This run uses the IHP SG13G2 PDK with a modified .lib file. The gates' delay, capacitance and power values were changed, so the results differ from those of the original IHP SG13G2. The other PDK files (.lef, .gds, wire RC) are unchanged.

[src/rtl/musa_mem_arbiter.sv]
// musa_mem_arbiter
//   Serialises accesses from three requesters onto the single-port MUSA data
//   memory. The loader (bit 0) always wins. The core (bit 1) and stack (bit 2)
//   share the rest round-robin. Each access takes MEM_LATENCY+3 cycles:
//   grant (IDLE), strobe (ACCESS), MEM_LATENCY wait cycles, done (RESP).
//
// Ports
//   clk, rst         clock, synchronous active-high reset
//   req/we           per-requester request and write flag (3 bits)
//   addr/wdata       per-requester address/write data, requester i at slice i
//   gnt              one-hot combinational grant, only in IDLE
//   done             one-hot completion pulse in RESP
//   rdata            read data, valid while done is set for a read
//   busy             access in flight
//   mem_*            fixed-latency memory port
module musa_mem_arbiter #(
  parameter int DATA_WIDTH  = 32,
  parameter int ADDR_WIDTH  = 10,
  parameter int MEM_LATENCY = 2
) (
  input  logic                    clk,
  input  logic                    rst,
  input  logic [2:0]              req,
  input  logic [2:0]              we,
  input  logic [3*ADDR_WIDTH-1:0] addr,
  input  logic [3*DATA_WIDTH-1:0] wdata,
  output logic [2:0]              gnt,
  output logic [2:0]              done,
  output logic [DATA_WIDTH-1:0]   rdata,
  output logic                    busy,
  output logic                    mem_en,
  output logic                    mem_we,
  output logic [ADDR_WIDTH-1:0]   mem_addr,
  output logic [DATA_WIDTH-1:0]   mem_wdata,
  input  logic [DATA_WIDTH-1:0]   mem_rdata
);

  typedef enum logic [1:0] {IDLE, ACCESS, WAIT, RESP} state_t;

  state_t                  state_q, state_d;
  logic [1:0]              owner_q, owner_d;
  logic                    we_q, we_d;
  logic [ADDR_WIDTH-1:0]   addr_q, addr_d;
  logic [DATA_WIDTH-1:0]   wdata_q, wdata_d;
  logic                    ptr_q, ptr_d;     // 0: core first, 1: stack first
  logic [3:0]              cnt_q, cnt_d;
  logic [DATA_WIDTH-1:0]   rdata_q, rdata_d;
  logic [2:0]              win;

  // Winner selection; gated by rst so nothing is granted while in reset.
  always_comb begin
    win = '0;
    if (state_q == IDLE && !rst) begin
      if (req[0])                 win = 3'b001;
      else if (req[1] && req[2])  win = ptr_q ? 3'b100 : 3'b010;
      else if (req[1])            win = 3'b010;
      else if (req[2])            win = 3'b100;
    end
  end

  // State register
  always_ff @(posedge clk) begin
    if (rst) begin
      state_q <= IDLE;
      owner_q <= '0;
      we_q    <= 1'b0;
      addr_q  <= '0;
      wdata_q <= '0;
      ptr_q   <= 1'b0;
      cnt_q   <= '0;
      rdata_q <= '0;
    end else begin
      state_q <= state_d;
      owner_q <= owner_d;
      we_q    <= we_d;
      addr_q  <= addr_d;
      wdata_q <= wdata_d;
      ptr_q   <= ptr_d;
      cnt_q   <= cnt_d;
      rdata_q <= rdata_d;
    end
  end

  // Next-state and datapath capture
  always_comb begin
    state_d = state_q;
    owner_d = owner_q;
    we_d    = we_q;
    addr_d  = addr_q;
    wdata_d = wdata_q;
    ptr_d   = ptr_q;
    cnt_d   = cnt_q;
    rdata_d = rdata_q;
    unique case (state_q)
      IDLE: begin
        if (win != '0) begin
          state_d = ACCESS;
          for (int unsigned i = 0; i < 3; i++) begin
            if (win[i]) begin
              owner_d = 2'(i);
              we_d    = we[i];
              addr_d  = addr[i*ADDR_WIDTH +: ADDR_WIDTH];
              wdata_d = wdata[i*DATA_WIDTH +: DATA_WIDTH];
            end
          end
          // Core grant hands priority to stack and vice versa; loader leaves it.
          if (!win[0]) ptr_d = win[1];
        end
      end
      ACCESS: begin
        cnt_d   = 4'(MEM_LATENCY - 1);
        state_d = WAIT;
      end
      WAIT: begin
        if (cnt_q == '0) begin
          if (!we_q) rdata_d = mem_rdata;
          state_d = RESP;
        end else begin
          cnt_d = cnt_q - 4'd1;
        end
      end
      RESP: state_d = IDLE;
      default: state_d = IDLE;
    endcase
  end

  // Outputs; mem_addr/mem_wdata come straight from the capture registers so
  // they hold outside ACCESS.
  always_comb begin
    gnt       = win;
    done      = '0;
    if (state_q == RESP) done[owner_q] = 1'b1;
    busy      = (state_q != IDLE);
    mem_en    = (state_q == ACCESS);
    mem_we    = (state_q == ACCESS) && we_q;
    mem_addr  = addr_q;
    mem_wdata = wdata_q;
    rdata     = rdata_q;
  end

endmodule

[config.mk]
export PLATFORM = ihp-sg13g2
export DESIGN_NAME = musa_mem_arbiter
export DESIGN_NICKNAME = d
export VERILOG_FILES = /design/src/rtl/musa_mem_arbiter.sv
export SDC_FILE = /design/constraint.sdc
export NUM_CORES = 1
export LEC_CHECK = 0
export ABC_AREA = 1
export BUFFER_PORTS_ARGS = -buffer_cell sg13g2_buf_2
export CAP_MARGIN = 20
export CELL_PAD_IN_SITES_DETAIL_PLACEMENT = 1
export CELL_PAD_IN_SITES_GLOBAL_PLACEMENT = 2
export CORE_UTILIZATION = 31
export CTS_CLUSTER_DIAMETER = 50
export DETAILED_ROUTE_END_ITERATION = 7
export LIB_FILES = /design/modified/sg13g2_stdcell_typ_1p20V_25C.lib
export MAX_ROUTING_LAYER = Metal4
export PLACE_DENSITY = 0.91
export RECOVER_POWER = 100
export SYNTH_ARGS = -nofsm -noshare
export SYNTH_HDL_FRONTEND = slang
export SYNTH_SLANG_ARGS = --single-unit
export TNS_END_PERCENT = 30
[constraint.sdc]
create_clock -name clk -period 2.9 [get_ports clk]
set_input_delay 0.29 -clock clk [delete_from_list [all_inputs] [get_ports clk]]
set_output_delay 0.29 -clock clk [all_outputs]
set_load 0.01 [all_outputs]
[ihp-sg13g2_excerpts/config.mk]
# Excerpt of ihp-sg13g2/config.mk
# The design's config.mk overrides what is set with ?=.
export DONT_USE_CELLS += \
sg13g2_lgcp_1 \
sg13g2_sighold \
sg13g2_slgcp_1 \
sg13g2_dfrbp_2
export MIN_ROUTING_LAYER    ?= Metal2
export MAX_ROUTING_LAYER    ?= Metal5
[ihp-sg13g2_excerpts/tech.lef]
# Excerpt of ihp-sg13g2/lef/sg13g2_tech.lef
LAYER Metal2
  TYPE ROUTING ;
  DIRECTION VERTICAL ;
  PITCH 0.48 ;
  WIDTH 0.20 ;
END Metal2
LAYER Metal3
  TYPE ROUTING ;
  DIRECTION HORIZONTAL ;
  PITCH 0.42 ;
  WIDTH 0.20 ;
END Metal3
LAYER Metal4
  TYPE ROUTING ;
  DIRECTION VERTICAL ;
  PITCH 0.48 ;
  WIDTH 0.20 ;
END Metal4
LAYER Metal5
  TYPE ROUTING ;
  DIRECTION HORIZONTAL ;
  PITCH 0.42 ;
  WIDTH 0.20 ;
END Metal5
# Excerpt of ihp-sg13g2/lef/sg13g2_stdcell.lef
SITE CoreSite
  CLASS CORE ;
  SIZE 0.48 BY 3.78 ;
END CoreSite
[ihp-sg13g2_excerpts/setRC.tcl]
# Excerpt of ihp-sg13g2/setRC.tcl
# Resistance in kohm and capacitance in pF, per um of wire. Final timing uses extracted values instead.
set_layer_rc -layer Metal2 -resistance 2.53519E-03 -capacitance 1.69121E-04
set_layer_rc -layer Metal3 -resistance 1.54329E-03 -capacitance 1.82832E-04
set_layer_rc -layer Metal4 -resistance 6.31424E-04 -capacitance 1.66454E-04
set_layer_rc -layer Metal5 -resistance 6.84051E-04 -capacitance 8.57431E-05
set_wire_rc -signal -resistance 2.07259E-03 -capacitance 1.73072E-04
set_wire_rc -clock -resistance 2.48603E-03 -capacitance 1.44812E-04
[ihp-sg13g2_excerpts/modified/cells.lib]
/* modified .lib: these are not the original PDK's values */
/* An excerpt, not the whole library; the values are the modified ones that the flow read. It holds,
   for a selection of cell families, the type with the most instances after synthesis of the first
   run. Some cells of the worst setup path after synthesis of the first run are included. Delay
   tables are given for some arcs of that path, cut to the rows and columns near its slews and
   loads. The other tables are samples, cut to their first index points. Everything else is left
   out. */
/* /design/modified/sg13g2_stdcell_typ_1p20V_25C.lib (modified) */
library (sg13g2_stdcell_typ_1p20V_25C) {
  delay_model : table_lookup;
  capacitive_load_unit (1,pf);
  leakage_power_unit : "1pW";
  time_unit : "1ns";
  voltage_unit : "1V";
  nom_voltage : 1.2;
  power_lut_template (POWER_7x7ds1) {
    variable_1 : input_transition_time;
    variable_2 : total_output_net_capacitance;
  }
  lu_table_template (TIMING_DELAY_7x7ds1) {
    variable_1 : input_net_transition;
    variable_2 : total_output_net_capacitance;
  }
  power_lut_template (passive_POWER_7x1ds1) {
    variable_1 : input_transition_time;
  }
  cell (sg13g2_a21oi_1) {
    area : 9.072;
    cell_leakage_power : 135.083;
    pin (Y) {
      direction : "output";
      function : "!((A1*A2)+B1)";
      max_capacitance : 0.3;
      timing () {
        related_pin : "A1";
        timing_sense : negative_unate;
        timing_type : combinational;
        cell_rise (TIMING_DELAY_7x7ds1) {
          index_1 ("0.0186, 0.0966, 0.174");
          index_2 ("0.001, 0.0234");
          values ( \
            "0.0492557, 0.187638", \
            "0.0762802, 0.22172", \
            "0.0910734, 0.250375" \
          );
        }
      }
    }
    pin (A1) {
      direction : "input";
      capacitance : 0.00334545;
    }
    pin (A2) {
      direction : "input";
      capacitance : 0.00338493;
    }
    pin (B1) {
      direction : "input";
      capacitance : 0.0031949;
    }
  }
  cell (sg13g2_buf_1) {
    area : 7.2576;
    cell_leakage_power : 215.118;
    pin (X) {
      direction : "output";
      function : "A";
      max_capacitance : 0.3;
      timing () {
        related_pin : "A";
        timing_sense : positive_unate;
        timing_type : combinational;
        cell_fall (TIMING_DELAY_7x7ds1) {
          index_1 ("0.0186, 0.0966, 0.174");
          index_2 ("0.0234, 0.039");
          values ( \
            "0.120838, 0.159907", \
            "0.159192, 0.198335", \
            "0.18308, 0.222345" \
          );
        }
      }
    }
    pin (A) {
      direction : "input";
      capacitance : 0.00255763;
    }
  }
  cell (sg13g2_buf_2) {
    area : 9.072;
    pin (X) {
      direction : "output";
      function : "A";
      max_capacitance : 0.6;
      timing () {
        related_pin : "A";
        timing_sense : positive_unate;
        timing_type : combinational;
        cell_fall (TIMING_DELAY_7x7ds1) {
          index_1 ("0.0186, 0.0966, 0.174");
          index_2 ("0.001, 0.0468");
          values ( \
            "0.0683734, 0.137276", \
            "0.109008, 0.179367", \
            "0.135724, 0.208216" \
          );
        }
      }
    }
    pin (A) {
      direction : "input";
      capacitance : 0.00295976;
    }
  }
  cell (sg13g2_dfrbpq_1) {
    area : 48.9888;
    cell_leakage_power : 627.935;
    pin (Q) {
      direction : "output";
      function : "IQ";
      max_capacitance : 0.3;
      timing () {
        related_pin : "CLK";
        timing_sense : non_unate;
        timing_type : rising_edge;
        cell_rise (TIMING_DELAY_7x7ds1) {
          index_1 ("0.0186, 0.0966, 0.174");
          index_2 ("0.001, 0.0234");
          values ( \
            "0.131302, 0.186107", \
            "0.162862, 0.21815", \
            "0.184424, 0.23961" \
          );
        }
      }
    }
    pin (CLK) {
      direction : "input";
      capacitance : 0.0034621;
      internal_power () {
        rise_power (passive_POWER_7x1ds1) {
          index_1 ("0.0186, 0.0966, 0.174");
          values ( \
            "0.0194424, 0.0187625, 0.0188089" \
          );
        }
      }
    }
    pin (D) {
      direction : "input";
      capacitance : 0.00177452;
    }
    pin (RESET_B) {
      direction : "input";
      capacitance : 0.00635832;
    }
    ff (IQ,IQN) {
      clear : "RESET_B'";
      clocked_on : "CLK";
      next_state : "D";
    }
  }
  cell (sg13g2_inv_1) {
    area : 5.4432;
    cell_leakage_power : 64.2633;
    pin (Y) {
      direction : "output";
      function : "!(A)";
      max_capacitance : 0.3;
      timing () {
        related_pin : "A";
        timing_sense : negative_unate;
        timing_type : combinational;
        cell_rise (TIMING_DELAY_7x7ds1) {
          index_1 ("0.0186, 0.0966, 0.174");
          index_2 ("0.001, 0.0234");
          values ( \
            "0.0217986, 0.0899907", \
            "0.0422234, 0.135022", \
            "0.0524269, 0.170692" \
          );
        }
      }
      internal_power () {
        related_pin : "A";
        rise_power (POWER_7x7ds1) {
          index_1 ("0.0186, 0.0966");
          index_2 ("0.001, 0.0234, 0.039");
          values ( \
            "0.00215609, 0.00277259, 0.00276412", \
            "0.00215545, 0.00242941, 0.00253826" \
          );
        }
      }
    }
    pin (A) {
      direction : "input";
      capacitance : 0.00346961;
    }
  }
  cell (sg13g2_nand2_1) {
    area : 7.2576;
    cell_leakage_power : 149.492;
    pin (Y) {
      direction : "output";
      function : "!(A*B)";
      max_capacitance : 0.3;
      timing () {
        related_pin : "A";
        timing_sense : negative_unate;
        timing_type : combinational;
        cell_rise (TIMING_DELAY_7x7ds1) {
          index_1 ("0.0186, 0.0966, 0.174");
          index_2 ("0.001, 0.0234");
          values ( \
            "0.029079, 0.111181", \
            "0.0559432, 0.165777", \
            "0.0693495, 0.209034" \
          );
        }
      }
    }
    pin (A) {
      direction : "input";
      capacitance : 0.00300137;
    }
    pin (B) {
      direction : "input";
      capacitance : 0.00309724;
    }
  }
  cell (sg13g2_nor2_1) {
    area : 7.2576;
    cell_leakage_power : 116.093;
    pin (Y) {
      direction : "output";
      function : "!(A+B)";
      max_capacitance : 0.3;
      timing () {
        related_pin : "A";
        timing_sense : negative_unate;
        timing_type : combinational;
        cell_rise (TIMING_DELAY_7x7ds1) {
          index_1 ("0.0186, 0.0966");
          index_2 ("0.001, 0.0234, 0.039");
          values ( \
            "0.0562102, 0.231709, 0.352013", \
            "0.0879182, 0.273414, 0.394122" \
          );
        }
      }
    }
    pin (A) {
      direction : "input";
      capacitance : 0.00453061;
    }
    pin (B) {
      direction : "input";
      capacitance : 0.0043494;
    }
  }
  cell (sg13g2_o21ai_1) {
    area : 9.072;
    cell_leakage_power : 135.505;
    pin (Y) {
      direction : "output";
      function : "!((A1+A2)*B1)";
      max_capacitance : 0.3;
      timing () {
        related_pin : "A1";
        timing_sense : negative_unate;
        timing_type : combinational;
        cell_rise (TIMING_DELAY_7x7ds1) {
          index_1 ("0.0186, 0.0966, 0.174");
          index_2 ("0.001, 0.0234");
          values ( \
            "0.0681783, 0.2281", \
            "0.0972553, 0.261153", \
            "0.116162, 0.28944" \
          );
        }
      }
    }
    pin (A1) {
      direction : "input";
      capacitance : 0.00354013;
    }
    pin (A2) {
      direction : "input";
      capacitance : 0.00350763;
    }
    pin (B1) {
      direction : "input";
      capacitance : 0.00337011;
    }
  }
  cell (sg13g2_or2_1) {
    area : 9.072;
    pin (X) {
      direction : "output";
      function : "(A+B)";
      max_capacitance : 0.3;
      timing () {
        related_pin : "B";
        timing_sense : positive_unate;
        timing_type : combinational;
        cell_fall (TIMING_DELAY_7x7ds1) {
          index_1 ("0.0186, 0.0966, 0.174");
          index_2 ("0.001, 0.0234");
          values ( \
            "0.068813, 0.120636", \
            "0.0943816, 0.146897", \
            "0.112516, 0.166243" \
          );
        }
      }
    }
    pin (A) {
      direction : "input";
      capacitance : 0.00261688;
    }
    pin (B) {
      direction : "input";
      capacitance : 0.00243495;
    }
  }
  cell (sg13g2_or3_1) {
    area : 12.7008;
    cell_leakage_power : 148.746;
    pin (X) {
      direction : "output";
      function : "(A+B+C)";
      max_capacitance : 0.3;
      timing () {
        related_pin : "A";
        timing_sense : positive_unate;
        timing_type : combinational;
        cell_fall (TIMING_DELAY_7x7ds1) {
          index_1 ("0.0186, 0.0966");
          index_2 ("0.001, 0.0234, 0.039");
          values ( \
            "0.106372, 0.166327, 0.196626", \
            "0.127978, 0.188058, 0.218642" \
          );
        }
      }
      internal_power () {
        related_pin : "C";
        rise_power (POWER_7x7ds1) {
          index_1 ("0.0186, 0.0966");
          index_2 ("0.001, 0.0234");
          values ( \
            "0.00868978, 0.00938515", \
            "0.0082634, 0.00878159" \
          );
        }
      }
    }
    pin (A) {
      direction : "input";
      capacitance : 0.00274988;
    }
    pin (B) {
      direction : "input";
      capacitance : 0.00267929;
    }
    pin (C) {
      direction : "input";
      capacitance : 0.00254726;
    }
  }
  cell (sg13g2_tiehi) {
    area : 7.2576;
    cell_leakage_power : 80.7119;
    pin (L_HI) {
      direction : "output";
      function : "1";
    }
  }
  cell (sg13g2_xnor2_1) {
    area : 14.5152;
    cell_leakage_power : 229.825;
    pin (Y) {
      direction : "output";
      function : "!(A^B)";
      max_capacitance : 0.3;
      timing () {
        related_pin : "A";
        timing_sense : non_unate;
        timing_type : combinational;
        cell_rise (TIMING_DELAY_7x7ds1) {
          index_1 ("0.0186, 0.0966, 0.174");
          index_2 ("0.001, 0.0234, 0.039");
          values ( \
            "0.0440608, 0.150996, 0.223841", \
            "0.0663696, 0.177052, 0.250192", \
            "0.0802282, 0.199557, 0.273329" \
          );
        }
      }
    }
    pin (A) {
      direction : "input";
      capacitance : 0.00758942;
    }
    pin (B) {
      direction : "input";
      capacitance : 0.00686922;
    }
  }
}
(results with the modified .lib)
* After elaboration in Yosys (flattened, before gate mapping) *
Index checks and enable logic that the tools add are counted.

word-level totals
  bits in registers = 84
  output and inout port bits = 83

cells by class
  $add $sub $neg = 1
  magnitude comparators = 2
  equality and inequality tests = 6
  multiplexer cells = 26
  bitwise gates (word level) = 2
  reduce and logical (&&, ||, !) cells = 15

operators by type and width
  operator                                                                             count
  32-bit 2-to-1 mux                                                                    3
  10-bit 2-to-1 mux                                                                    3
  3-bit 2-to-1 mux                                                                     7
  2-bit 2-to-1 mux                                                                     5
  2-bit one-hot mux with 4 select lines                                                1
  4-bit one-hot mux with 2 select lines                                                1
  2-bit AND reduction                                                                  3
  3-bit AND reduction                                                                  2
  2-bit == test, second input constant                                                 2
  1-bit logical AND                                                                    4
  4-bit logical NOT                                                                    1
  1-bit 2-to-1 mux                                                                     4
  4-bit 2-to-1 mux                                                                     1
  2-bit != test, second input constant                                                 2
  2-bit nonzero test                                                                   2
  4-bit by 1-bit subtractor with 4-bit output, second input constant                   1
  2-bit by 3-bit < comparator with 1-bit output, second input constant                 1
  3-bit nonzero test                                                                   1
  1-bit demux with 2-bit select                                                        1
  2-bit by 1-bit == test with 1-bit output, second input constant                      1
  2-bit by 1-bit greater-or-equal comparator with 1-bit output, second input constant  1
  2-bit logical NOT                                                                    1
  2-bit by 1-bit != test with 1-bit output, second input constant                      1
  1-bit inverter                                                                       2
  1-bit logical NOT                                                                    1

* Depth between registers and ports, before layout *
Gate-level depths: netlist of the first run.

  word-level depth = 8
  mapped depth = 11
  depth with buffers taken out = 8

* Least setup slack after synthesis of the first run *
Ideal clock, no wire load.

  path type = input -> output
  from = input rst
  to = output gnt[2]
  arrival time = 1.039 ns
  setup slack = 1.571 ns
  stages = 7
  path buffers = 4
  cell sequence = buf_2 > or3_1 > buf_2 > or2_1 > buf_2 > buf_1 > inv_1

between the ends
  cells in the longest elaborated chain, start to end = 3

ends and longest elaborated chain
  what               line  source
  from (decl)        22    input logic rst,
  1-bit logical NOT  53    if (state_q == IDLE && !rst) begin
  1-bit logical AND  53
  3-bit 2-to-1 mux   53
  to (decl)          27    output logic [2:0] gnt,

Every way passes these cells.

* Final worst setup path of the first run *
  from = register state_q[0]
  to = register addr_q[3], in the netlist mem_addr[3]

between the ends
  cells in the longest elaborated chain, start to end = 5

ends and longest elaborated chain
  what                                                                              line    source
  from (decl)                                                                       40      state_t state_q, state_d;
  from (signal assigned)                                                            73      state_q <= state_d;
  2-bit logical NOT *                                                               53, 94
  1-bit logical AND                                                                 53
  3-bit 2-to-1 mux                                                                  53
  3-bit nonzero test (no source line) / 10-bit 2-to-1 mux (equally long branches)   n/a
  2-bit AND reduction (no source line) / 10-bit 2-to-1 mux (equally long branches)  n/a
  to (signal assigned)                                                              76      addr_q <= addr_d;
  to (decl)                                                                         43      logic [ADDR_WIDTH-1:0] addr_q, addr_d;

Every way passes the cells marked *; elsewhere a longest branch is shown, timed or not.
A chain may end at the register's enable or synchronous reset.

* Use of the excerpt's cells after synthesis of the first run *
cells by type
  library cell      count  area (sq um)
  inv_1             151    821.9
  o21ai_1           90     816.5
  or3_1             87     1105.0
  a21oi_1           86     780.2
  dfrbpq_1          84     4115.1
  nand2_1           82     595.1
  buf_1             43     312.1
  buf_2             14     127.0
  nor2_1            4      29.0
  or2_1             2      18.1
  xnor2_1           1      14.5
  tiehi             1      7.3
  other types (11)  98     1039.7
  all cells         743    9781.4

* Slew, load and delay along the worst setup path after synthesis of the first run *
Ideal clock, no wire load.

launch
  path type = input -> output
  arrival at the input port = 0.2900 ns

arcs
  library cell  pins    edge in and out  slew at the input (ns)  fanout  load capacitance (pF)  cell delay (ns)  output arrival (ns)
  buf_2         A to X  fall to fall     0.0000                  5       0.0236                 0.0926           0.3826
  or3_1         A to X  fall to fall     0.0538                  1       0.0029                 0.1212           0.5038
  buf_2         A to X  fall to fall     0.0274                  5       0.0129                 0.0908           0.5947
  or2_1         B to X  fall to fall     0.0372                  2       0.0059                 0.0862           0.6809
  buf_2         A to X  fall to fall     0.0292                  10      0.0279                 0.1145           0.7954
  buf_1         A to X  fall to fall     0.0615                  10      0.0305                 0.1597           0.9552
  inv_1         A to Y  fall to rise     0.1134                  1       0.0100                 0.0839           1.0391

end of the path
  arrival time = 1.0391 ns
  data required time = 2.6100 ns
  setup slack = 1.5709 ns

(results with the modified .lib)
==> results.md, run 1 <==
- CTS H-tree lvls: 4
- Final hold viol count: 0
- Gpl congestion: approximately 0.73
- CTS tree: done
- Internal power: about 4.7 mW
- Crit path max fanout: 8
- Hold_buf cts: 0
- Clock Root Buffer: buf_8
- Max incr delay on CP: 0.21 ns
- Crit path kind: flip-flop to flip-flop
- Synth top area cells: dfrbpq_1 42%, or3_1 11%, inv_1 8.4%
- Fin util: 0.435
- Fmax: between 500 and 600 MHz
- # Taps: 0
- Area fraction in compound gates after synthesis: 0.163
- Hold path startpoint: mem_rdata[24]
- Largest family of logic cells by synthesized area: simple AND/OR/NAND/NOR gates
- Hold Path Depth: 3
- Seq pwr share: 0.568
- RSZ-0062 raised after global routing: false
- Post-synthesis simple-gate area fraction: 0.266
- Yosys top cell area share: 0.421
- Clock skew: just over 0.004 ns
- Antenna cells: 0
- Pin count of the biggest net entering global routing: 17
- Synthesis-stage register bit count: 84
- Initial Utilization: 0.318
- Net switching power figure: approximately 1.1 mW
- Setup bufs post-CTS: 0
- Worst R2R Path Depth: 10
- Hold Slack: approximately 0.14 ns
- Initial antenna violation count: 0
- Wire per inst: 25.5 µm
- Commonest cells post-synth: 151 x inv_1, 90 x o21ai_1, 87 x or3_1
- Core box area: ~0.031 mm²
- CP bufs+invs: 4
- Ys Warns: 1
- Max_slew headroom: 0.845
- Die height: between 200 and 250 µm
- Critical Path Sink Type: flip-flop
- Synth area leader: dfrbpq_1
- Rows: 46
- Fin crit period: about 1.8 ns
- # resized after CTS: 0
- Post-synthesis average cell area: about 13 µm²
- Status: finished with violations
- Max IR drop VDD: between 4 and 5 mV
- Slew @ Worst Pin: about 0.39 ns
- Hold EP: rdata[24]
- Chip Width: around 210 µm
- Antenna Nets Post-Route: 0
- Slowest CP cell: or3_1
- Cells after synthesis: ~740
- Via count: between 5,000 and 6,000
- I/O Buffers: between 200 and 250
- Vias/cell: approximately 5
- First-pass DRT Iterations: 4
- Num CTS Buffers: 17
- Nets: between 1,000 and 1,500
- Final WL: a little under 30 mm
- Clock latency on the worst-skew pair: approximately 0.36 ns
- Worst path arrival time: 2.09 ns
- Filler cells: between 2,000 and 2,500
- GRT Residual Overflow: 0
- Failing checks: max-fanout violations
- PD cells: around 430 mW/mm²
- Share of cells above drive strength 1: 0.164
- Max-slew violation count: 0
- Vias in the first global route: between 6,000 and 7,000
- Worst-path clk slew: 0.04 ns
- Unique masters post-synth: 23
- Most frequent cell after synthesis: inv_1
- WP data required: between 3 and 4 ns
- DIE AREA: about 0.045 mm²
- Sinks on Clock Net: 84
- Total leakage power: about 1500 nW
- Gate power share: 0.173
- Multiplexer share of the synthesized area: 0
- Area Overhead vs Synth: 36.9%
- Clk pwr share: 0.259
- Setup TNS: 0 ns
- Clk buf depth: 2
- Top FF cell, synth: dfrbpq_1
- Sequential area share after synthesis: 0.421
- Family with the most delay on the worst path: simple AND/OR/NAND/NOR gates
- Flop2flop setup slack: 1.07 ns
- Worst R2R Start: state_q[0]
- Drc violations: 0
- Mapped Area: between 0.009 and 0.01 mm²
- HPWL after DPL: roughly 24 mm
- RR Endpoint: mem_addr[3]
- Crit path launch type: flip-flop
- Max Cap Viol: 0
- Gr usage total: 0.119
- First-pass GRT wire length: roughly 44 mm
- HP Class: input port to flip-flop
- Tcrit/Tclk final: 0.632
- Switching share of total power: 0.184
- Setup violations, final: 0
- XOR/XNOR share of the synthesized area: 0.00148
- Max-fanout violation count: 1
- DRT iter0 DRCs: approximately 200
- Worst path cell trace: or2_1 > or3_1 > or2_1 > nand2_1 > buf_1 > buf_1 > buf_1 > nand2_1 > inv_1 > a21oi_1
- CP most frequent cell: buf_1
- I/O pins: around 250
==> per-stage QoR <==
stage	instance area (µm²)	power, mW	std cells	worst slack (ns)
6_report	13400	5.76	1132	1.07
5_1_grt	13400	5.97	1132	0.807
4_1_cts	13500	5.85	1132	0.984
3_5_place_dp	12700	4.36	1103	0.871
3_3_place_gp	12700	4.34	1103	0.913
2_1_floorplan	10400	3.96	826	1.57
==> power groups by stage <==
| stage | Sequential, mW | Clock (mW) | Combinational (mW) |
|---|---|---|---|
| 2_1_floorplan | 3.33 | 0 | 0.631 |
| 3_3_place_gp | 3.31 | 0 | 1.04 |
| 3_5_place_dp | 3.31 | 0 | 1.05 |
| 4_1_cts | 3.28 | 1.52 | 1.06 |
| 5_1_grt | 3.29 | 1.56 | 1.12 |
| 6_report | 3.27 | 1.49 | 0.996 |
==> worst max-delay path by stage <==
stage,from,end,slack [ns],cells after the start
4_1_cts,state_q[0],mem_addr[4],0.98,10
5_1_grt,state_q[1],mem_addr[4],0.81,10
3_3_place_gp,rst,mem_addr[4],0.91,10
6_report,state_q[0],mem_addr[3],1.07,10
3_5_place_dp,rst,mem_addr[4],0.87,10
2_1_floorplan,rst,gnt[2],1.57,7
==> routing by layer <==
layer	routed length [µm]	vias to the layer above	part of all wire	GRT usage
Metal2	14300	2619	0.50	0.196
Metal3	14400	31	0.50	0.151
Metal4	158	0	0.0055	0
Metal1	-	3182	-	-
Metal5	0	-	0	-
==> tightest hold or removal path: stages <==
cell and delay, ns:
buf_2 0.06, nand4_1 0.05, a21oi_1 0.06
==> area by class of cell <==
| cell class | instances | area, µm² | area share |
|---|---|---|---|
| inverters | 153 | 840 | 0.0628 |
| clock inverters | 12 | 65.3 | 0.00488 |
| repair buffers | 343 | 2800 | 0.209 |
| multi-input cells | 439 | 4210 | 0.314 |
| flip-flops and latches | 84 | 4120 | 0.307 |
| clock buffers | 17 | 749 | 0.0560 |
| tie cells | 84 | 610 | 0.0455 |
==> cells by family after synthesis <==
kind of cell | after synthesis
AOI/OAI and AO/OA | 176
xor gates and xnor gates | 1
buffers and inverters | 219
DFF | 84
other | 1
and+or+nand+nor | 262
==> sequential cells by signal, indices dropped and copies added, names as in the netlist <==
| register | flops |
|---|---|
| state_q | 2 |
| mem_addr | 10 |
| mem_wdata | 32 |
| we_q | 1 |
| owner_q | 2 |
| ptr_q | 1 |
| cnt_q | 4 |
| rdata | 32 |
==> cells in the final DEF (no fill, tap or decap) <==
master,n
dfrbpq_1,84
nand2_1,82
buf_4,1
buf_16,16
o21ai_1,90
tiehi,84
nand3b_1,1
inv_2,1
inv_1,163
xnor2_1,1
buf_8,1
nor4_1,1
nor2b_1,1
a21oi_1,86
or2_1,2
or3_1,87
nand3_1,50
buf_2,166
nand4_1,32
nor2_1,5
inv_4,1
nor3_1,1
buf_1,176
Note: power is estimated with default switching activity, not from simulation.
==> run 2, diff against run 1 <==
--- a/config.mk
+++ b/config.mk
@@ -5,17 +5,17 @@
 export SDC_FILE = /design/constraint.sdc
 export NUM_CORES = 1
 export LEC_CHECK = 0
-export ABC_AREA = 1
+export ABC_AREA = 0
 export BUFFER_PORTS_ARGS = -buffer_cell sg13g2_buf_2
 export CAP_MARGIN = 20
 export CELL_PAD_IN_SITES_DETAIL_PLACEMENT = 1
 export CELL_PAD_IN_SITES_GLOBAL_PLACEMENT = 2
-export CORE_UTILIZATION = 31
+export CORE_UTILIZATION = 30
 export CTS_CLUSTER_DIAMETER = 50
 export DETAILED_ROUTE_END_ITERATION = 7
 export LIB_FILES = /design/modified/sg13g2_stdcell_typ_1p20V_25C.lib
 export MAX_ROUTING_LAYER = Metal4
-export PLACE_DENSITY = 0.91
+export PLACE_DENSITY = 0.87
 export RECOVER_POWER = 100
 export SYNTH_ARGS = -nofsm -noshare
 export SYNTH_HDL_FRONTEND = slang
==> constraint.sdc (replaced) <==
create_clock -name clk -period 1.8 [get_ports clk]
set_input_delay 0.18 -clock clk [delete_from_list [all_inputs] [get_ports clk]]
set_output_delay 0.18 -clock clk [all_outputs]
set_load 0.01 [all_outputs]
(results with the modified .lib)
==> results.md, run 2 <==
- Clock Root Buffer: buf_8
- Antenna cells: 0 (unchanged)
- Max incr delay on CP: 0.39 ns (+0.18 ns)
- Crit path max fanout: 8 (unchanged)
- Status: finished with violations
- Most frequent cell after synthesis: a221oi_1
- PD cells: 714 mW/mm² (+66%)
- Die height: 201 µm (-5.2%)
- DIE AREA: 0.0406 mm² (-10%)
- Worst-path clk slew: 0.04 ns (about the same)
- HPWL after DPL: 21.9 mm (-10%)
- CTS H-tree lvls: 4 (unchanged)
- Max-slew violation count: 0 (unchanged)
- Slew @ Worst Pin: 0.418 ns (+0.0295 ns)
- I/O pins: 249 (unchanged)
- Top FF cell, synth: dfrbpq_1
- Clock skew: 0.0215 ns (+0.0175 ns)
- Post-synthesis average cell area: 17.7 µm² (+34%)
- Worst path cell trace: nor3_1 > nand2b_1 > buf_1 > buf_2 > a221oi_1
- Max IR drop VDD: 5.20 mV (+14%)
- Commonest cells post-synth: 86 x a221oi_1, 84 x dfrbpq_1, 49 x inv_1
- Initial antenna violation count: 0 (unchanged)
- Final hold viol count: 0 (unchanged)
- Gpl congestion: 0.704 (-3.6%)
- DRT iter0 DRCs: 366 (+79%)
- Ys Warns: 1 (unchanged)
- Fmax: 607 MHz (+11%)
- Crit path kind: flip-flop to flip-flop
- Placed cells: 819 (-26%)
- Nets: 1,028 (-20%)
- Family with the most delay on the worst path: simple AND/OR/NAND/NOR gates
- Multi-input combinational cell area: 0.00323 mm² (-23%)
- Critical Path Sink Type: flip-flop
- Metal4 routed WL: 421 µm (+170%)
- Cells after synthesis: 471 (-37%)
- Commonest non-fill, non-tap cell in the layout: buf_2
- Share of cells above drive strength 1: 0.290 (+0.126)
- Wire per inst: 30.4 µm (+20%)
- Via count: 4,775 (-18%)
- Tcrit/Tclk final: 0.915 (+0.284)
- I/O Buffers: 248 (unchanged)
- Hold Slack: 0.0153 ns (-0.128 ns)
- First-pass DRT Iterations: 4 (unchanged)
- First-pass GRT wire length: 38.0 mm (-14%)
- Failing checks: max-fanout violations
- WP data required: 2.03 ns (-1.13 ns)
- Sinks on Clock Net: 84 (unchanged)
- Core box area: 0.0270 mm² (-12%)
- Area Overhead vs Synth: 45.2%
- Setup TNS: 0 ns (unchanged)
- Metal3 WL: 12.1 mm (-16%)
- Drc violations: 0 (unchanged)
- Dpl ws: 0.187 ns (-0.685 ns)
- CTS tree: done
- Fin crit period: 1.65 ns (-0.184 ns)
- Setup violations, final: 0 (unchanged)
- Synthesis-stage register bit count: 84 (unchanged)
- Fin util: 0.447 (+0.0124)
- Final WL: 26.5 mm (-7.9%)
- Seq. cell area: 0.00412 mm² (unchanged)
- RSZ-0062 raised after global routing: false
- # Taps: 0 (unchanged)
- Pin count of the biggest net entering global routing: 17 (unchanged)
- WL Metal2: 14.1 mm (-1.6%)
- CP bufs+invs: 2 (-2)
- HP Class: input port to flip-flop
- Vias in the first global route: 5,262 (-20%)
- Yosys top cell area share: 0.495 (+0.0743)
- Rows: 43 (-6.5%)
- Gr usage total: 0.115 (-0.00396)
- Max-fanout violation count: 1 (unchanged)
- Initial Utilization: 0.308 (-0.00963)
- Antenna Nets Post-Route: 0 (unchanged)
- Cell Count, Final, Fillers Out: 872 (-23%)
- Vias/cell: 5.48 (+6.3%)
- Synth area leader: dfrbpq_1
- Most frequent cells in the layout: 173 x buf_2, 142 x buf_1, 86 x a221oi_1
- Chip Width: 201 µm (-5.2%)
- Total leakage power: 1310 nW (-10%)
- Sequential area share after synthesis: 0.495 (+0.0743)
- Clock latency on the worst-skew pair: 0.37 ns (about the same)
- Crit path launch type: flip-flop
- Mapped Area: 0.00831 mm² (-15%)
- Max Cap Viol: 0 (unchanged)
- GRT Residual Overflow: 0 (unchanged)
- Max_slew headroom: 0.833 (-0.0118)
- Min setup slack post-route: 0.152 ns (-0.916 ns)
- Synth top area cells: dfrbpq_1 49%, a221oi_1 15%, a21oi_2 5.2%
- Num CTS Buffers: 17 (unchanged)
- Filler cells: 1,940 (-19%)
- Clk buf depth: 2 (unchanged)
- Unique masters post-synth: 29 (+26%)
- Slowest CP cell: nand2b_1
- Worst path arrival time: 1.88 ns (-0.21 ns)
[run 2: cell count changes in the layout (fill, tap and decap cells not counted), sizes merged, moves of 26 or more]
cell	previous run	this run
inv	165	61
a221oi	0	86
or3	87	0
a21oi	86	40
nand4	32	0
o21ai	90	46
buf	360	334
nand3	50	2
[run 2: logic make-up after synthesis]
family,share of synthesized area
flops,0.495
simple gates,0.123
buf+inv,0.113
other cells,0.000873
compound gates,0.266
xor+xnor,0.00175
[run 2: what timing repair did]
item / 4_1_cts / 5_1_grt
gates resized for setup: 0 / 1
hold buffers: 16 / 8
hold endpoints to repair: 16 / 8
setup buffers: 0 / 0
endpoints found under the setup margin: 0 / 7
[run 2: final cells by class]
class,instances,area share
multi-input cells,285,0.268
clock inverters,12,0.00541
tie cells,84,0.0505
repair buffers,341,0.251
flip-flops and latches,84,0.341
clock buffers,17,0.0621
inverters,49,0.0221
[run 2: routing by layer]
layer,share of wire,vias to the layer above,global-route usage
Metal3,0.45,66,0.135
Metal5,0,-,-
Metal4,0.016,0,0.00254
Metal1,-,2488,-
Metal2,0.53,2221,0.201
[run 2: stage by stage]
step                      instance area [µm²]  power, mW
after detailed placement                11100       6.29
after global placement                  11100       6.25
final                                   12100       8.62
after global routing                    12100       8.88
after floorplan                          8920       5.86
after CTS                               12100       8.73
[run 2: where the power goes]
| group | total [mW] | internal, mW | switching, mW |
|---|---|---|---|
| clock network | 2.41 | 1.69 | 0.711 |
| registers | 5.04 | 4.95 | 0.0884 |
| logic | 1.17 | 0.579 | 0.592 |
| total | 8.62 | 7.22 | 1.39 |
[run 2: worst paths after layout]
check	startpoint	end	slack, ns	cells past startpoint
worst max register to register	state_q[1]	mem_wdata[22]	0.15	5
worst max-delay path	state_q[1]	mem_wdata[22]	0.15	5
worst min-delay path	mem_rdata[30]	rdata[30]	0.02	3
worst min register to register	mem_wdata[16]	mem_wdata[16]	0.28	2
[run 2: worst reg2reg max path: stages (launching register included)]
cell	delay [ns]
dfrbpq_1	0.20
nor3_1	0.24
nand2b_1	0.39
buf_1	0.28
buf_2	0.20
a221oi_1	0.21
